--- src/rtl/crossy_game_ctrl.sv ---
`default_nettype none
// ============================================================================
// Module   : crossy_game_ctrl
// Brief    : Crossy-road game sequencer: button debounce, per-frame collision
//            latch, ATTRACT/PLAY/DYING/OVER control, speed level, high score.
// Revision : 1.0  initial release
// ============================================================================
module crossy_game_ctrl #(
  parameter int DEBOUNCE_FRAMES = 2,
  parameter int DYING_FRAMES    = 64,
  parameter int FLASH_BIT       = 3,
  parameter int LVL1            = 10,
  parameter int LVL2            = 25,
  parameter int LVL3            = 50
) (
  input  logic       i_clk,
  input  logic       i_rst_n,
  input  logic       i_frame_tick,
  input  logic       i_move_btn,
  input  logic       i_collision,
  input  logic [6:0] i_score,
  output logic       o_play_rst,
  output logic       o_freeze,
  output logic       o_move_pulse,
  output logic       o_flash,
  output logic [1:0] o_state,
  output logic [1:0] o_speed_level,
  output logic [6:0] o_high_score
);

  typedef enum logic [1:0] {
    ST_ATTRACT = 2'd0,
    ST_PLAY    = 2'd1,
    ST_DYING   = 2'd2,
    ST_OVER    = 2'd3
  } state_t;

  localparam logic [3:0] c_db_last = 4'(DEBOUNCE_FRAMES - 1);
  localparam logic [7:0] c_dy_last = 8'(DYING_FRAMES - 1);
  localparam logic [6:0] c_lvl1    = 7'(LVL1);
  localparam logic [6:0] c_lvl2    = 7'(LVL2);
  localparam logic [6:0] c_lvl3    = 7'(LVL3);

  state_t     r_state;
  logic       r_sync1;
  logic       r_sync2;
  logic       r_db_level;
  logic [3:0] r_db_cnt;
  logic       r_hit;
  logic [7:0] r_dy_cnt;

  logic       w_db_mismatch;
  logic       w_db_flip;
  logic       w_btn_evt;
  logic       w_play_hit;
  logic [7:0] w_dy_next;
  logic [1:0] w_level;

  assign w_db_mismatch = (r_sync2 != r_db_level);
  assign w_db_flip     = i_frame_tick && w_db_mismatch && (r_db_cnt == c_db_last);
  assign w_btn_evt     = w_db_flip && r_sync2;
  // A collision on the tick cycle itself still belongs to the frame being closed.
  assign w_play_hit    = (r_state == ST_PLAY) && i_frame_tick && (r_hit || i_collision);
  assign w_dy_next     = r_dy_cnt + 8'd1;
  assign o_state       = r_state;

  always_comb begin
    w_level = 2'd0;
    if (i_score >= c_lvl3)      w_level = 2'd3;
    else if (i_score >= c_lvl2) w_level = 2'd2;
    else if (i_score >= c_lvl1) w_level = 2'd1;
  end

  always_ff @(posedge i_clk or negedge i_rst_n) begin
    if (!i_rst_n) begin
      r_sync1    <= 1'b0;
      r_sync2    <= 1'b0;
      r_db_level <= 1'b0;
      r_db_cnt   <= 4'd0;
    end else begin
      r_sync1 <= i_move_btn;
      r_sync2 <= r_sync1;
      if (i_frame_tick) begin
        if (w_db_flip) begin
          r_db_level <= r_sync2;
          r_db_cnt   <= 4'd0;
        end else if (w_db_mismatch) begin
          r_db_cnt <= r_db_cnt + 4'd1;
        end else begin
          r_db_cnt <= 4'd0;
        end
      end
    end
  end

  always_ff @(posedge i_clk or negedge i_rst_n) begin
    if (!i_rst_n) begin
      r_hit <= 1'b0;
    end else if ((r_state != ST_PLAY) || i_frame_tick) begin
      r_hit <= 1'b0;
    end else if (i_collision) begin
      r_hit <= 1'b1;
    end
  end

  always_ff @(posedge i_clk or negedge i_rst_n) begin
    if (!i_rst_n) begin
      r_state       <= ST_ATTRACT;
      r_dy_cnt      <= 8'd0;
      o_play_rst    <= 1'b1;
      o_freeze      <= 1'b1;
      o_move_pulse  <= 1'b0;
      o_flash       <= 1'b0;
      o_speed_level <= 2'd0;
      o_high_score  <= 7'd0;
    end else begin
      o_move_pulse <= 1'b0;
      if (o_play_rst) o_speed_level <= 2'd0;

      case (r_state)
        ST_ATTRACT: begin
          o_play_rst <= 1'b1;
          o_freeze   <= 1'b1;
          o_flash    <= 1'b0;
          if (w_btn_evt) begin
            r_state    <= ST_PLAY;
            o_play_rst <= 1'b0;
            o_freeze   <= 1'b0;
          end
        end

        ST_PLAY: begin
          o_play_rst <= 1'b0;
          o_freeze   <= 1'b0;
          o_flash    <= 1'b0;
          if (i_frame_tick && !o_play_rst) o_speed_level <= w_level;
          if (w_play_hit) begin
            r_state  <= ST_DYING;
            r_dy_cnt <= 8'd0;
            o_freeze <= 1'b1;
            if (i_score > o_high_score) o_high_score <= i_score;
          end else if (w_btn_evt) begin
            o_move_pulse <= 1'b1;
          end
        end

        ST_DYING: begin
          o_play_rst <= 1'b0;
          o_freeze   <= 1'b1;
          if (i_frame_tick) begin
            if (r_dy_cnt == c_dy_last) begin
              r_state <= ST_OVER;
              o_flash <= 1'b0;
            end else begin
              r_dy_cnt <= w_dy_next;
              o_flash  <= w_dy_next[FLASH_BIT];
            end
          end
        end

        ST_OVER: begin
          o_freeze <= 1'b1;
          o_flash  <= 1'b0;
          // Restart pulses the datapath reset for the first PLAY cycle.
          if (w_btn_evt) begin
            r_state       <= ST_PLAY;
            o_play_rst    <= 1'b1;
            o_freeze      <= 1'b0;
            o_speed_level <= 2'd0;
          end
        end

        default: r_state <= ST_ATTRACT;
      endcase
    end
  end

endmodule
`default_nettype wire
--- config.mk ---
export PLATFORM = asap7
export DESIGN_NAME = crossy_game_ctrl
export DESIGN_NICKNAME = d
export VERILOG_FILES = /design/src/rtl/crossy_game_ctrl.sv
export SDC_FILE = /design/constraint.sdc
export NUM_CORES = 1
export LEC_CHECK = 0
export ABC_AREA = 1
export BUFFER_PORTS_ARGS = -buffer_cell BUFx2_ASAP7_75t_R
export CORE_ASPECT_RATIO = 0.6
export CORE_MARGIN = 1
export CORE_UTILIZATION = 64
export CORNER = TC
export DETAILED_ROUTE_END_ITERATION = 7
export PLACE_DENSITY = 0.87
export SLEW_MARGIN = 20
export SYNTH_ARGS = -nofsm -noshare
export SYNTH_HDL_FRONTEND = slang
export SYNTH_SLANG_ARGS = --single-unit
export TNS_END_PERCENT = 100
--- constraint.sdc ---
# times in ps, capacitances in fF
create_clock -name i_clk -period 690 [get_ports i_clk]
set_input_delay 103.5 -clock i_clk [delete_from_list [all_inputs] [get_ports i_clk]]
set_output_delay 103.5 -clock i_clk [all_outputs]
set_load 0.5 [all_outputs]
==> results of run 1 <==
-- cell families after synthesis --
kind of cell,after synthesis,synth area share
buffers and inverters,52,0.09590
and+or+nand+nor,101,0.3333
xor gates and xnor gates,3,0.01521
DFF,31,0.3716
other,1,0.001383
AOI/OAI and AO/OA,51,0.1826
-- cell usage after synthesis (all sizes together) --
library cell,count
OA21,6
AND2,4
BUF,4
XOR2,2
NOR3,3
AOI21,9
NAND2,50
AO32,1
OAI21,20
OA22,1
NAND3,12
OR2,1
AO22,1
XNOR2,1
OAI22,1
AOI22,3
TIEHI,1
INV,48
NOR2,15
AO21,9
DFFASRHQN,31
OR3,3
AND4,1
AND3,12
-- area by class of cell --
cell class | count | area [um^2] | share of cell area
repair buffers | 26 | 1.895 | 0.05227
multi-input cells | 155 | 16.80 | 0.4632
tie cells | 31 | 1.356 | 0.03739
clock inverters | 1 | 0.07290 | 0.002010
inverters | 48 | 2.537 | 0.06996
well taps | 38 | 1.108 | 0.03056
clock buffers | 7 | 0.7436 | 0.02051
flip-flops and latches | 31 | 11.75 | 0.3241
-- through the flow --
step | area (um^2) | utilization | std cells | power [uW]
6_report | 36.26 | 0.7838 | 337 | 247.8
5_1_grt | 36.26 | 0.7838 | 337 | 257.6
4_1_cts | 36.26 | 0.7838 | 337 | 248.3
3_5_place_dp | 35.44 | 0.7662 | 329 | 211.1
3_3_place_gp | 35.44 | 0.7662 | 329 | 209.8
2_1_floorplan | 32.94 | - | 269 | 189.1
-- worst register-to-register path: stages, from the launching register on --
cell and delay [ps]:
DFFASRHQNx1 100, NOR2x2 46, INVx3 20, NOR2x2 18, INVx2 11, AOI21x1 38
INVx6 30, OAI21x1 15, NAND2x1 17
-- final timing paths --
kind                                         from                          end  cells past startpoint  slack, ps
min in group asynchronous                 i_rst_n  o_high_score[4]$_DFFE_PN0P_                      1         70
min reg2reg                     r_sync1$_DFF_PN0_            r_sync2$_DFF_PN0_                      1         46
max reg2reg                o_state[0]$_DFFE_PN0P_  o_high_score[2]$_DFFE_PN0P_                      8        378
max in group asynchronous                 i_rst_n           o_freeze$_DFF_PN1_                      1        552
min                             r_sync1$_DFF_PN0_            r_sync2$_DFF_PN0_                      1         46
max                        o_state[0]$_DFFE_PN0P_  o_high_score[2]$_DFFE_PN0P_                      8        378
-- per-layer routing --
layer,routed length (um),track usage
M7,0,0
M4,80,0.03597
M6,0,0
M2,219,0.2308
M3,227,0.1348
M5,10,0.02287
-- registers in the layout, indices dropped and copies added (netlist names) --
| signal | cells |
|---|---|
| r_dy_cnt | 8 |
| o_high_score | 7 |
| r_db_cnt | 4 |
| o_speed_level | 2 |
| o_state | 2 |
| o_flash | 1 |
| o_freeze | 1 |
| o_move_pulse | 1 |
| o_play_rst | 1 |
| r_db_level | 1 |
| r_hit | 1 |
| r_sync1 | 1 |
| r_sync2 | 1 |
-- power groups by stage --
stage / logic [uW] / clock network, uW / registers [uW]
floorplan: 114 / 0 / 74.7
global placement: 132 / 0 / 77.7
detailed placement: 133 / 0 / 77.9
CTS: 134 / 38.3 / 76.3
global route: 140 / 40.0 / 77.3
finish: 134 / 37.8 / 76.4
-- cells in the final DEF, fill, tap and decap left out, types with 4 or more instances in the layout --
master       instances
OAI21x1             20
AOI21x1              9
NOR2x2               5
NAND3x1             11
TIEHIx1             31
BUFx2               31
NOR2x1              10
OA21x2               6
DFFASRHQNx1         31
NAND2x1             47
AND2x2               4
AND3x1              12
INVx2               10
AO21x1               8
INVx1               32
==> impl_metrics.py, run 1 <==
metrics = {
    "timing": {
        "skew_ps": 4.670,
        "setup-tns-final_ps": 0,
        "rsz0062_at_grt": "no",
        "final-setup-viol-count": 0,
        "worst_pin_slew_ps": 137.6,
        "hold_viol": 0,
        "drv_slew": 0,
        "max_clock_freq_ghz": 3.200,
        "setup_ws_ps": 377.5,
        "holdWs_ps": 46.49,
        "maxSlewHeadroom": 0.5700,
        "fin_crit_ps": 312.5,
        "final.period_utilization": 0.4528,
    },
    "clock_network": {
        "cts_buffer_depth": 2,
        "cts-resized-gates": 0,
        "clkLatencyLatePin_ps": 52,
        "tritoncts": "done",
        "ctsHtreeMaxLevel": 2,
        "cts_hold_buf": 0,
        "postCtsSetupBuffers": 0,
        "cts_root_buf": "BUFx2",
        "clk_pin_slew_ps": 32,
        "cts.sinks": 31,
        "cts-buffers-inserted": 5,
    },
    "pwr": {
        "p_int_uw": 129.5,
        "p_leak_uw": 0.02378,
        "p_per_area_nw_per_um2": 6834,
        "seq_power_share": 0.308,
        "clkPwrFrac": 0.153,
        "ir_worst_vdd_mv": 2.546,
        "switching_power_uw": 118.3,
        "p_comb_frac": 0.539,
        "switching_share": 0.4773,
    },
    "setup_path": {
        "worst-setup-path-type": "flip-flop to flip-flop",
        "critPathRequiredTime_ps": 724,
        "crit_family": "flip-flops",
        "path_common_cell": "NOR2x2",
        "critPathSlowestCell": "DFFASRHQNx1",
        "crit_fanout": 8,
        "crit_chain": "NOR2x2, INVx3, NOR2x2, INVx2, AOI21x1, INVx6, OAI21x1, NAND2x1",
        "endpoint_kind": "flip-flop",
        "critPathBufInv": 3,
        "critPathLaunchType": "flip-flop",
        "slowest_delay_ps": 100,
        "crit_arrival_ps": 347,
    },
    "yosys": {
        "ys_ff_latch": 31,
        "ys_seq_area_frac": 0.3716,
        "synth_cell_type_count": 35,
        "synth_area_um2": 31.62,
        "yosysWarningCount": 1,
        "synth_top_cell_by_area": "DFFASRHQNx1",
        "synth_area_leaders": "DFFASRHQNx1 (37%), NAND2x1 (13%), OAI21x1 (7.4%), NAND3x1 (5.6%), INVx1 (4.4%)",
        "synth_top_area_frac": 0.3716,
        "synth.avg_cell_area_um2": 0.1323,
        "synthCells": 239,
    },
    "die": {
        "die_w_um": 11.07,
        "placeableCoreArea_um2": 46.26,
        "die_y_um": 7.444,
        "num_io_pins": 27,
        "start_util": 0.6836,
        "die-area_um2": 82.43,
        "rows": 19,
    },
    "detailed_routing": {
        "wl_um": 536,
        "drc": 0,
        "vias": 2175,
        "antenna_left": 0,
        "post_drt_wl_per_cell_um": 1.591,
        "dr.pass1.iters": 2,
        "drtIter0Drc": 21,
        "via_per_inst": 6.454,
    },
    "global_routing": {
        "grt_usage": 0.08521,
        "gr-total-overflow": 0,
        "grt_pass1_vias": 1901,
        "grt_pass1_wl_um": 897,
        "grt_max_degree": 32,
    },
    "placement": {
        "dp_slack_ps": 343.9,
        "portBuffers": 26,
        "gp_congestion": 0.5399,
        "hpwlAfterDp_um": 426,
    },
    "finish": {
        "drive_gt1_frac": 0.2508,
        "n_fill_cell": 230,
        "nets": 310,
        "area_delta_synth_final_pct": 14.66,
        "n_antenna_cell": 0,
    },
    "run_status": {
        "outcome": "complete, no violations",
    },
    "flow_run": {
        "cap_violations": 0,
    },
    "worst_hold_path": {
        "hp-class": "flip-flop to flip-flop",
    },
}
(Power assumes the default switching activity.)
==> run 2: changes to the inputs <==
--- a/config.mk
+++ b/config.mk
@@ -5,14 +5,14 @@
 export SDC_FILE = /design/constraint.sdc
 export NUM_CORES = 1
 export LEC_CHECK = 0
-export ABC_AREA = 1
+export ABC_AREA = 0
 export BUFFER_PORTS_ARGS = -buffer_cell BUFx2_ASAP7_75t_R
 export CORE_ASPECT_RATIO = 0.6
 export CORE_MARGIN = 1
-export CORE_UTILIZATION = 64
+export CORE_UTILIZATION = 58
 export CORNER = TC
 export DETAILED_ROUTE_END_ITERATION = 7
-export PLACE_DENSITY = 0.87
+export PLACE_DENSITY = 0.81
 export SLEW_MARGIN = 20
 export SYNTH_ARGS = -nofsm -noshare
 export SYNTH_HDL_FRONTEND = slang
==> constraint.sdc (replaced) <==
# times in ps, capacitances in fF
create_clock -name i_clk -period 310 [get_ports i_clk]
set_input_delay 46.5 -clock i_clk [delete_from_list [all_inputs] [get_ports i_clk]]
set_output_delay 46.5 -clock i_clk [all_outputs]
set_load 0.5 [all_outputs]
==> impl_metrics.py, run 2 <==
metrics = {
    "run_status": {
        "outcome": "complete, no violations",
    },
    "finish": {
        "fin_area_um2": 33.56,
        "mostFrequentLayoutCells": "BUFx2 (33), DFFASRHQNx1 (31), TIEHIx1 (31), INVx1 (26), OR3x1 (21)",
        "largest_register_ffs": 8,
        "reg_top3": "r_dy_cnt: 8 flops, o_high_score: 7 flops, r_db_cnt: 4 flops",
        "utilization": 0.7255,
        "top_register": "r_dy_cnt",
        "drive_gt1_frac": 0.3456,
        "n_antenna_cell": 0,
        "final_common_cell": "BUFx2",
        "nets": 285,
        "area_delta_synth_final_pct": 16.56,
    },
    "timing": {
        "final-setup-viol-count": 0,
        "setup-tns-final_ps": 0,
        "rsz0062_at_grt": "no",
        "final.period_utilization": 0.9615,
        "max_clock_freq_ghz": 3.355,
        "fin_crit_ps": 298.1,
        "hold_viol": 0,
        "worst_pin_slew_ps": 139.3,
        "skew_ps": 3.927,
        "holdWs_ps": 12.28,
        "maxSlewHeadroom": 0.5646,
        "drv_slew": 0,
    },
    "placement": {
        "portBuffers": 26,
        "placed_cell_area_um2": 33.05,
        "hpwlAfterDp_um": 434.2,
        "gp_congestion": 0.5742,
    },
    "yosys": {
        "ys_seq_area_frac": 0.4081,
        "ys_ff_latch": 31,
        "yosysMostFrequentCell": "DFFASRHQNx1",
        "synth_cell_type_count": 38,
        "synth_area_leaders": "DFFASRHQNx1 (41%), OA21x2 (6.7%), OR3x1 (6.4%), INVx1 (3.9%), AND2x2 (3.3%)",
        "synth_top_area_frac": 0.4081,
        "synthCells": 209,
        "synth_flop_cell": "DFFASRHQNx1",
        "yosysWarningCount": 1,
        "synth_commonest_cells": "DFFASRHQNx1 (31), INVx1 (26), OR3x1 (21), OA21x2 (19), AND2x2 (11)",
        "synthArstFlopShare": 1.000,
        "synth_top_cell_by_area": "DFFASRHQNx1",
        "synth_area_um2": 28.80,
        "synth.avg_cell_area_um2": 0.1378,
    },
    "clock_network": {
        "cts_root_buf": "BUFx2",
        "tritoncts": "done",
        "cts-resized-gates": 0,
        "clkLatencyLatePin_ps": 49,
        "clk_pin_slew_ps": 27,
        "cts-buffers-inserted": 5,
        "cts.sinks": 31,
        "ctsHtreeMaxLevel": 2,
        "cts_buffer_depth": 2,
    },
    "pwr": {
        "p_per_area_nw_per_um2": 15020,
        "clkPwrFrac": 0.109,
        "seq_power_share": 0.366,
        "power_uw": 504.1,
        "p_leak_uw": 0.02305,
        "ir_worst_vdd_mv": 5.312,
        "p_int_uw": 305.1,
        "switching_power_uw": 199.0,
        "p_comb_frac": 0.525,
        "switching_share": 0.3947,
    },
    "detailed_routing": {
        "drtIter0Drc": 46,
        "dr.pass1.iters": 3,
        "wl_m4_um": 96,
        "m3_length_um": 211,
        "vias": 2226,
        "via_per_inst": 7.181,
        "post_drt_wl_per_cell_um": 1.810,
        "antenna_left": 0,
        "wl_um": 561,
        "route.layer.m2.wl_um": 237,
        "drc": 0,
    },
    "setup_path": {
        "crit_arrival_ps": 330,
        "critPathRequiredTime_ps": 342,
        "critPathLaunchType": "flip-flop",
        "worst-setup-path-type": "flip-flop to flip-flop",
        "endpoint_kind": "flip-flop",
        "crit_fanout": 8,
    },
    "worst_hold_path": {
        "hp-class": "input pin to flip-flop",
    },
    "die": {
        "start_util": 0.6225,
        "placeableCoreArea_um2": 46.26,
        "rows": 19,
        "die_y_um": 7.458,
        "num_io_pins": 27,
        "die_w_um": 11.10,
        "die-area_um2": 82.75,
    },
    "global_routing": {
        "grt_pass1_vias": 1894,
        "grt_pass1_wl_um": 910,
        "gr-total-overflow": 0,
        "grt_usage": 0.08497,
        "grt_max_degree": 32,
    },
    "flow_run": {
        "cap_violations": 0,
    },
}
run 2: per-layer routing:
metal / track usage / part of all wire
M7: 0 / 0
M6: 0 / 0
M5: 0.02337 / 0.029
M4: 0.03306 / 0.17
M3: 0.1224 / 0.38
M2: 0.2455 / 0.42
run 2: critical path, cell delays in order (launching register included):
cell	delay (ps)
DFFASRHQNx1	75
XOR2x2	41
AND5x2	41
AOI221x1	55
NOR2x2	37
OA21x2	30
run 2: repair_timing:
action                    4_1_cts  5_1_grt
setup buffers                   0        0
hold buffers                    1        0
hold endpoints to repair        1        0
run 2: cells by family (layout without fill, tap and decap cells):
| logic type | count (synthesis) | in the layout | share of synthesized area |
|---|---|---|---|
| compound gates | 52 | 52 | 0.2071 |
| xor+xnor | 6 | 6 | 0.03392 |
| buf+inv | 36 | 69 | 0.07190 |
| flops | 31 | 31 | 0.4081 |
| other cells | 1 | 31 | 0.001519 |
| simple gates | 83 | 83 | 0.2775 |
run 2: power groups by stage:
| stage | sequential (uW) | clock [uW] | combinational [uW] |
|---|---|---|---|
| 2_1_floorplan | 180 | 0 | 208 |
| 6_report | 185 | 55.1 | 264 |
| 5_1_grt | 186 | 60.2 | 276 |
| 3_5_place_dp | 187 | 0 | 262 |
| 4_1_cts | 184 | 55.9 | 264 |
| 3_3_place_gp | 186 | 0 | 261 |
run 2: path summary, 6_finish.rpt:
kind | startpoint | depth (start not counted) | end | slack, ps
max reg2reg | o_high_score[4]$_DFFE_PN0P_ | 5 | o_high_score[0]$_DFFE_PN0P_ | 12
min reg2reg | r_sync1$_DFF_PN0_ | 1 | r_sync2$_DFF_PN0_ | 46
max in group asynchronous | i_rst_n | 1 | o_freeze$_DFF_PN1_ | 224
max | o_high_score[4]$_DFFE_PN0P_ | 5 | o_high_score[0]$_DFFE_PN0P_ | 12
min in group asynchronous | i_rst_n | 1 | r_dy_cnt[5]$_DFFE_PN0P_ | 16
min | i_move_btn | 2 | r_sync1$_DFF_PN0_ | 12
run 2: area by class of cell:
class                      instances  area, um^2
tap                               38       1.108
tie                               31       1.356
multi-input combinational        141       14.93
timing repair buffer              36       2.756
inverter                          27       1.225
sequential                        31       11.75
clock buffer                       6      0.4374
fill                             256       12.70
run 2: per-stage QoR:
stage	setup WS, ps	cells
4_1_cts	18.80	310
3_5_place_dp	24.83	303
6_report	11.94	310
5_1_grt	6.797	310
2_1_floorplan	45.66	239
3_3_place_gp	28.79	303
==> run 3: changes to the inputs <==
--- a/config.mk
+++ b/config.mk
@@ -5,14 +5,14 @@
 export SDC_FILE = /design/constraint.sdc
 export NUM_CORES = 1
 export LEC_CHECK = 0
-export ABC_AREA = 0
+export ABC_AREA = 1
 export BUFFER_PORTS_ARGS = -buffer_cell BUFx2_ASAP7_75t_R
 export CORE_ASPECT_RATIO = 0.6
 export CORE_MARGIN = 1
-export CORE_UTILIZATION = 58
+export CORE_UTILIZATION = 59
 export CORNER = TC
 export DETAILED_ROUTE_END_ITERATION = 7
-export PLACE_DENSITY = 0.81
+export PLACE_DENSITY = 0.82
 export SLEW_MARGIN = 20
 export SYNTH_ARGS = -nofsm -noshare
 export SYNTH_HDL_FRONTEND = slang
==> impl_metrics.py, run 3 (synthesis results as in run 1) <==
metrics = {
    "run_status": {
        "outcome": "complete, no violations",
    },
    "die": {
        "die-area_um2": 87.84,
        "die_w_um": 11.45,
        "die_y_um": 7.671,
        "start_util": 0.6233,
        "placeableCoreArea_um2": 50.74,
        "rows": 20,
        "num_io_pins": 27,
    },
    "clock_network": {
        "ctsHtreeMaxLevel": 2,
        "cts_buffer_depth": 2,
        "cts.sinks": 31,
        "cts_hold_buf": 1,
        "tritoncts": "done",
        "cts-buffers-inserted": 5,
        "cts-resized-gates": 0,
        "postCtsSetupBuffers": 0,
        "cts_root_buf": "BUFx2",
        "clkLatencyLatePin_ps": 52,
        "clk_pin_slew_ps": 31,
    },
    "flow_run": {
        "cap_violations": 0,
    },
    "global_routing": {
        "grt_usage": 0.08209,
        "grt_use_m4": 0.03142,
        "m2_usage": 0.2194,
        "gr-max-usage-layer": "M2",
        "grt_pass1_vias": 1910,
        "gr-total-overflow": 0,
        "gr-usage-m3": 0.1342,
        "grt_max_degree": 32,
        "grt_pass1_wl_um": 921,
    },
    "detailed_routing": {
        "dr.pass1.iters": 3,
        "post_drt_wl_per_cell_um": 1.574,
        "vias": 2130,
        "antenna_left": 0,
        "via_per_inst": 6.210,
        "wl_um": 540,
        "drc": 0,
        "drtIter0Drc": 39,
    },
    "setup_path": {
        "r2r_cells": 8,
        "r2r_start": "o_high_score[6]$_DFFE_PN0P_",
        "crit_family": "simple AND/OR/NAND/NOR gates",
        "worst-setup-path-type": "flip-flop to flip-flop",
        "crit_fanout": 8,
        "crit_chain": "NAND2x1, OAI21x1, OR2x2, NOR2x1, AOI21x1, INVx6, OAI21x1, NAND2x1",
        "critPathRequiredTime_ps": 344,
        "endpoint_kind": "flip-flop",
        "reg2reg_setup_slack_ps": 16,
        "cp-startpoint": "o_high_score[6]$_DFFE_PN0P_",
        "crit_arrival_ps": 328,
        "worst-path-stages": 8,
        "critPathBufInv": 1,
        "slowest_delay_ps": 75,
        "regToRegEndpoint": "o_high_score[1]$_DFFE_PN0P_",
        "critPathSlowestCell": "DFFASRHQNx1",
        "crit_path_end": "o_high_score[1]$_DFFE_PN0P_",
        "critPathLaunchType": "flip-flop",
    },
    "placement": {
        "hpwlAfterDp_um": 434.7,
        "portBuffers": 26,
        "gp_congestion": 0.5331,
    },
    "pwr": {
        "seq_power_share": 0.300,
        "switching_share": 0.4722,
        "p_int_uw": 294.0,
        "p_leak_uw": 0.02423,
        "ir_worst_vdd_mv": 6.910,
        "p_comb_frac": 0.548,
        "p_per_area_nw_per_um2": 15200,
        "power_uw": 557.1,
        "clkPwrFrac": 0.152,
        "switching_power_uw": 263.1,
    },
    "timing": {
        "skew_ps": 4.540,
        "final-setup-viol-count": 0,
        "hold_viol": 0,
        "fin_crit_ps": 294.0,
        "drv_slew": 0,
        "maxSlewHeadroom": 0.5608,
        "worst_pin_slew_ps": 140.5,
        "final.period_utilization": 0.9483,
        "max_clock_freq_ghz": 3.402,
        "setup-tns-final_ps": 0,
        "rsz0062_at_grt": "no",
    },
    "finish": {
        "multiInputGateArea_um2": 16.80,
        "final_common_cell": "NAND2x1",
        "top_register": "r_dy_cnt",
        "area_delta_synth_final_pct": 15.91,
        "reg_top3": "r_dy_cnt: 8 flops, o_high_score: 7 flops, r_db_cnt: 4 flops",
        "drive_gt1_frac": 0.2607,
        "n_antenna_cell": 0,
        "nets": 314,
        "n_fill_cell": 296,
        "seq_area_um2": 11.75,
        "mostFrequentLayoutCells": "NAND2x1 (47), INVx1 (32), BUFx2 (32), DFFASRHQNx1 (31), TIEHIx1 (31)",
        "largest_register_ffs": 8,
    },
    "worst_hold_path": {
        "hp-class": "input pin to flip-flop",
        "min_from": "i_move_btn",
    },
}
## run 3: changes by cell type in the layout (fill, tap and decap cells not counted), moves of 7 or more
cell	before	now
OR3x1	21	3
OR4x1	7	0
AOI21x1	2	9
INVx2	0	10
NAND2x1	8	47
NAND3x1	0	11
OAI21x1	5	20
OA21x2	19	6
AND2x2	11	4
## run 3: layer usage
| metal | vias up | wire length (um) |
|---|---|---|
| M1 | 848 | - |
| M2 | 1158 | 244 |
| M3 | 110 | 231 |
| M4 | 14 | 53 |
| M5 | 0 | 11 |
| M6 | 0 | 0 |
| M7 | - | 0 |
## run 3: metrics by stage
step,hold slack (ps),util,cells,cell area [um^2],worst slack (ps)
2_1_floorplan,19.83,-,269,32.94,44.50
3_3_place_gp,47.34,0.7049,334,35.76,20.73
3_5_place_dp,48.91,0.7049,334,35.76,16.15
4_1_cts,7.203,0.7224,343,36.65,17.87
5_1_grt,3.810,0.7224,343,36.65,7.158
6_report,8.168,0.7224,343,36.65,16.02
## run 3: area by class of cell
class                   count  area share
well taps                  40     0.03182
flip-flops and latches     31      0.3206
clock inverters             1    0.001989
multi-input cells         155      0.4582
repair buffers             30     0.06086
tie cells                  31     0.03699
inverters                  48     0.06921
clock buffers               7     0.02029
## run 3: worst min path at each step
stage | to | slack, ps | depth (start not counted)
2_1_floorplan | o_freeze$_DFF_PN1_ | 20 | 0
3_3_place_gp | r_sync2$_DFF_PN0_ | 47 | 1
3_5_place_dp | r_sync2$_DFF_PN0_ | 49 | 1
4_1_cts | r_sync1$_DFF_PN0_ | 7 | 2
5_1_grt | r_sync1$_DFF_PN0_ | 4 | 2
6_report | r_sync1$_DFF_PN0_ | 8 | 2
## run 3: power by group through the flow
stage               logic (uW)  registers [uW]  clock network, uW
floorplan                  255             166                  0
global placement           303             170                  0
detailed placement         306             170                  0
CTS                        307             167               84.9
global route               324             169               88.9
finish                     305             167               84.5
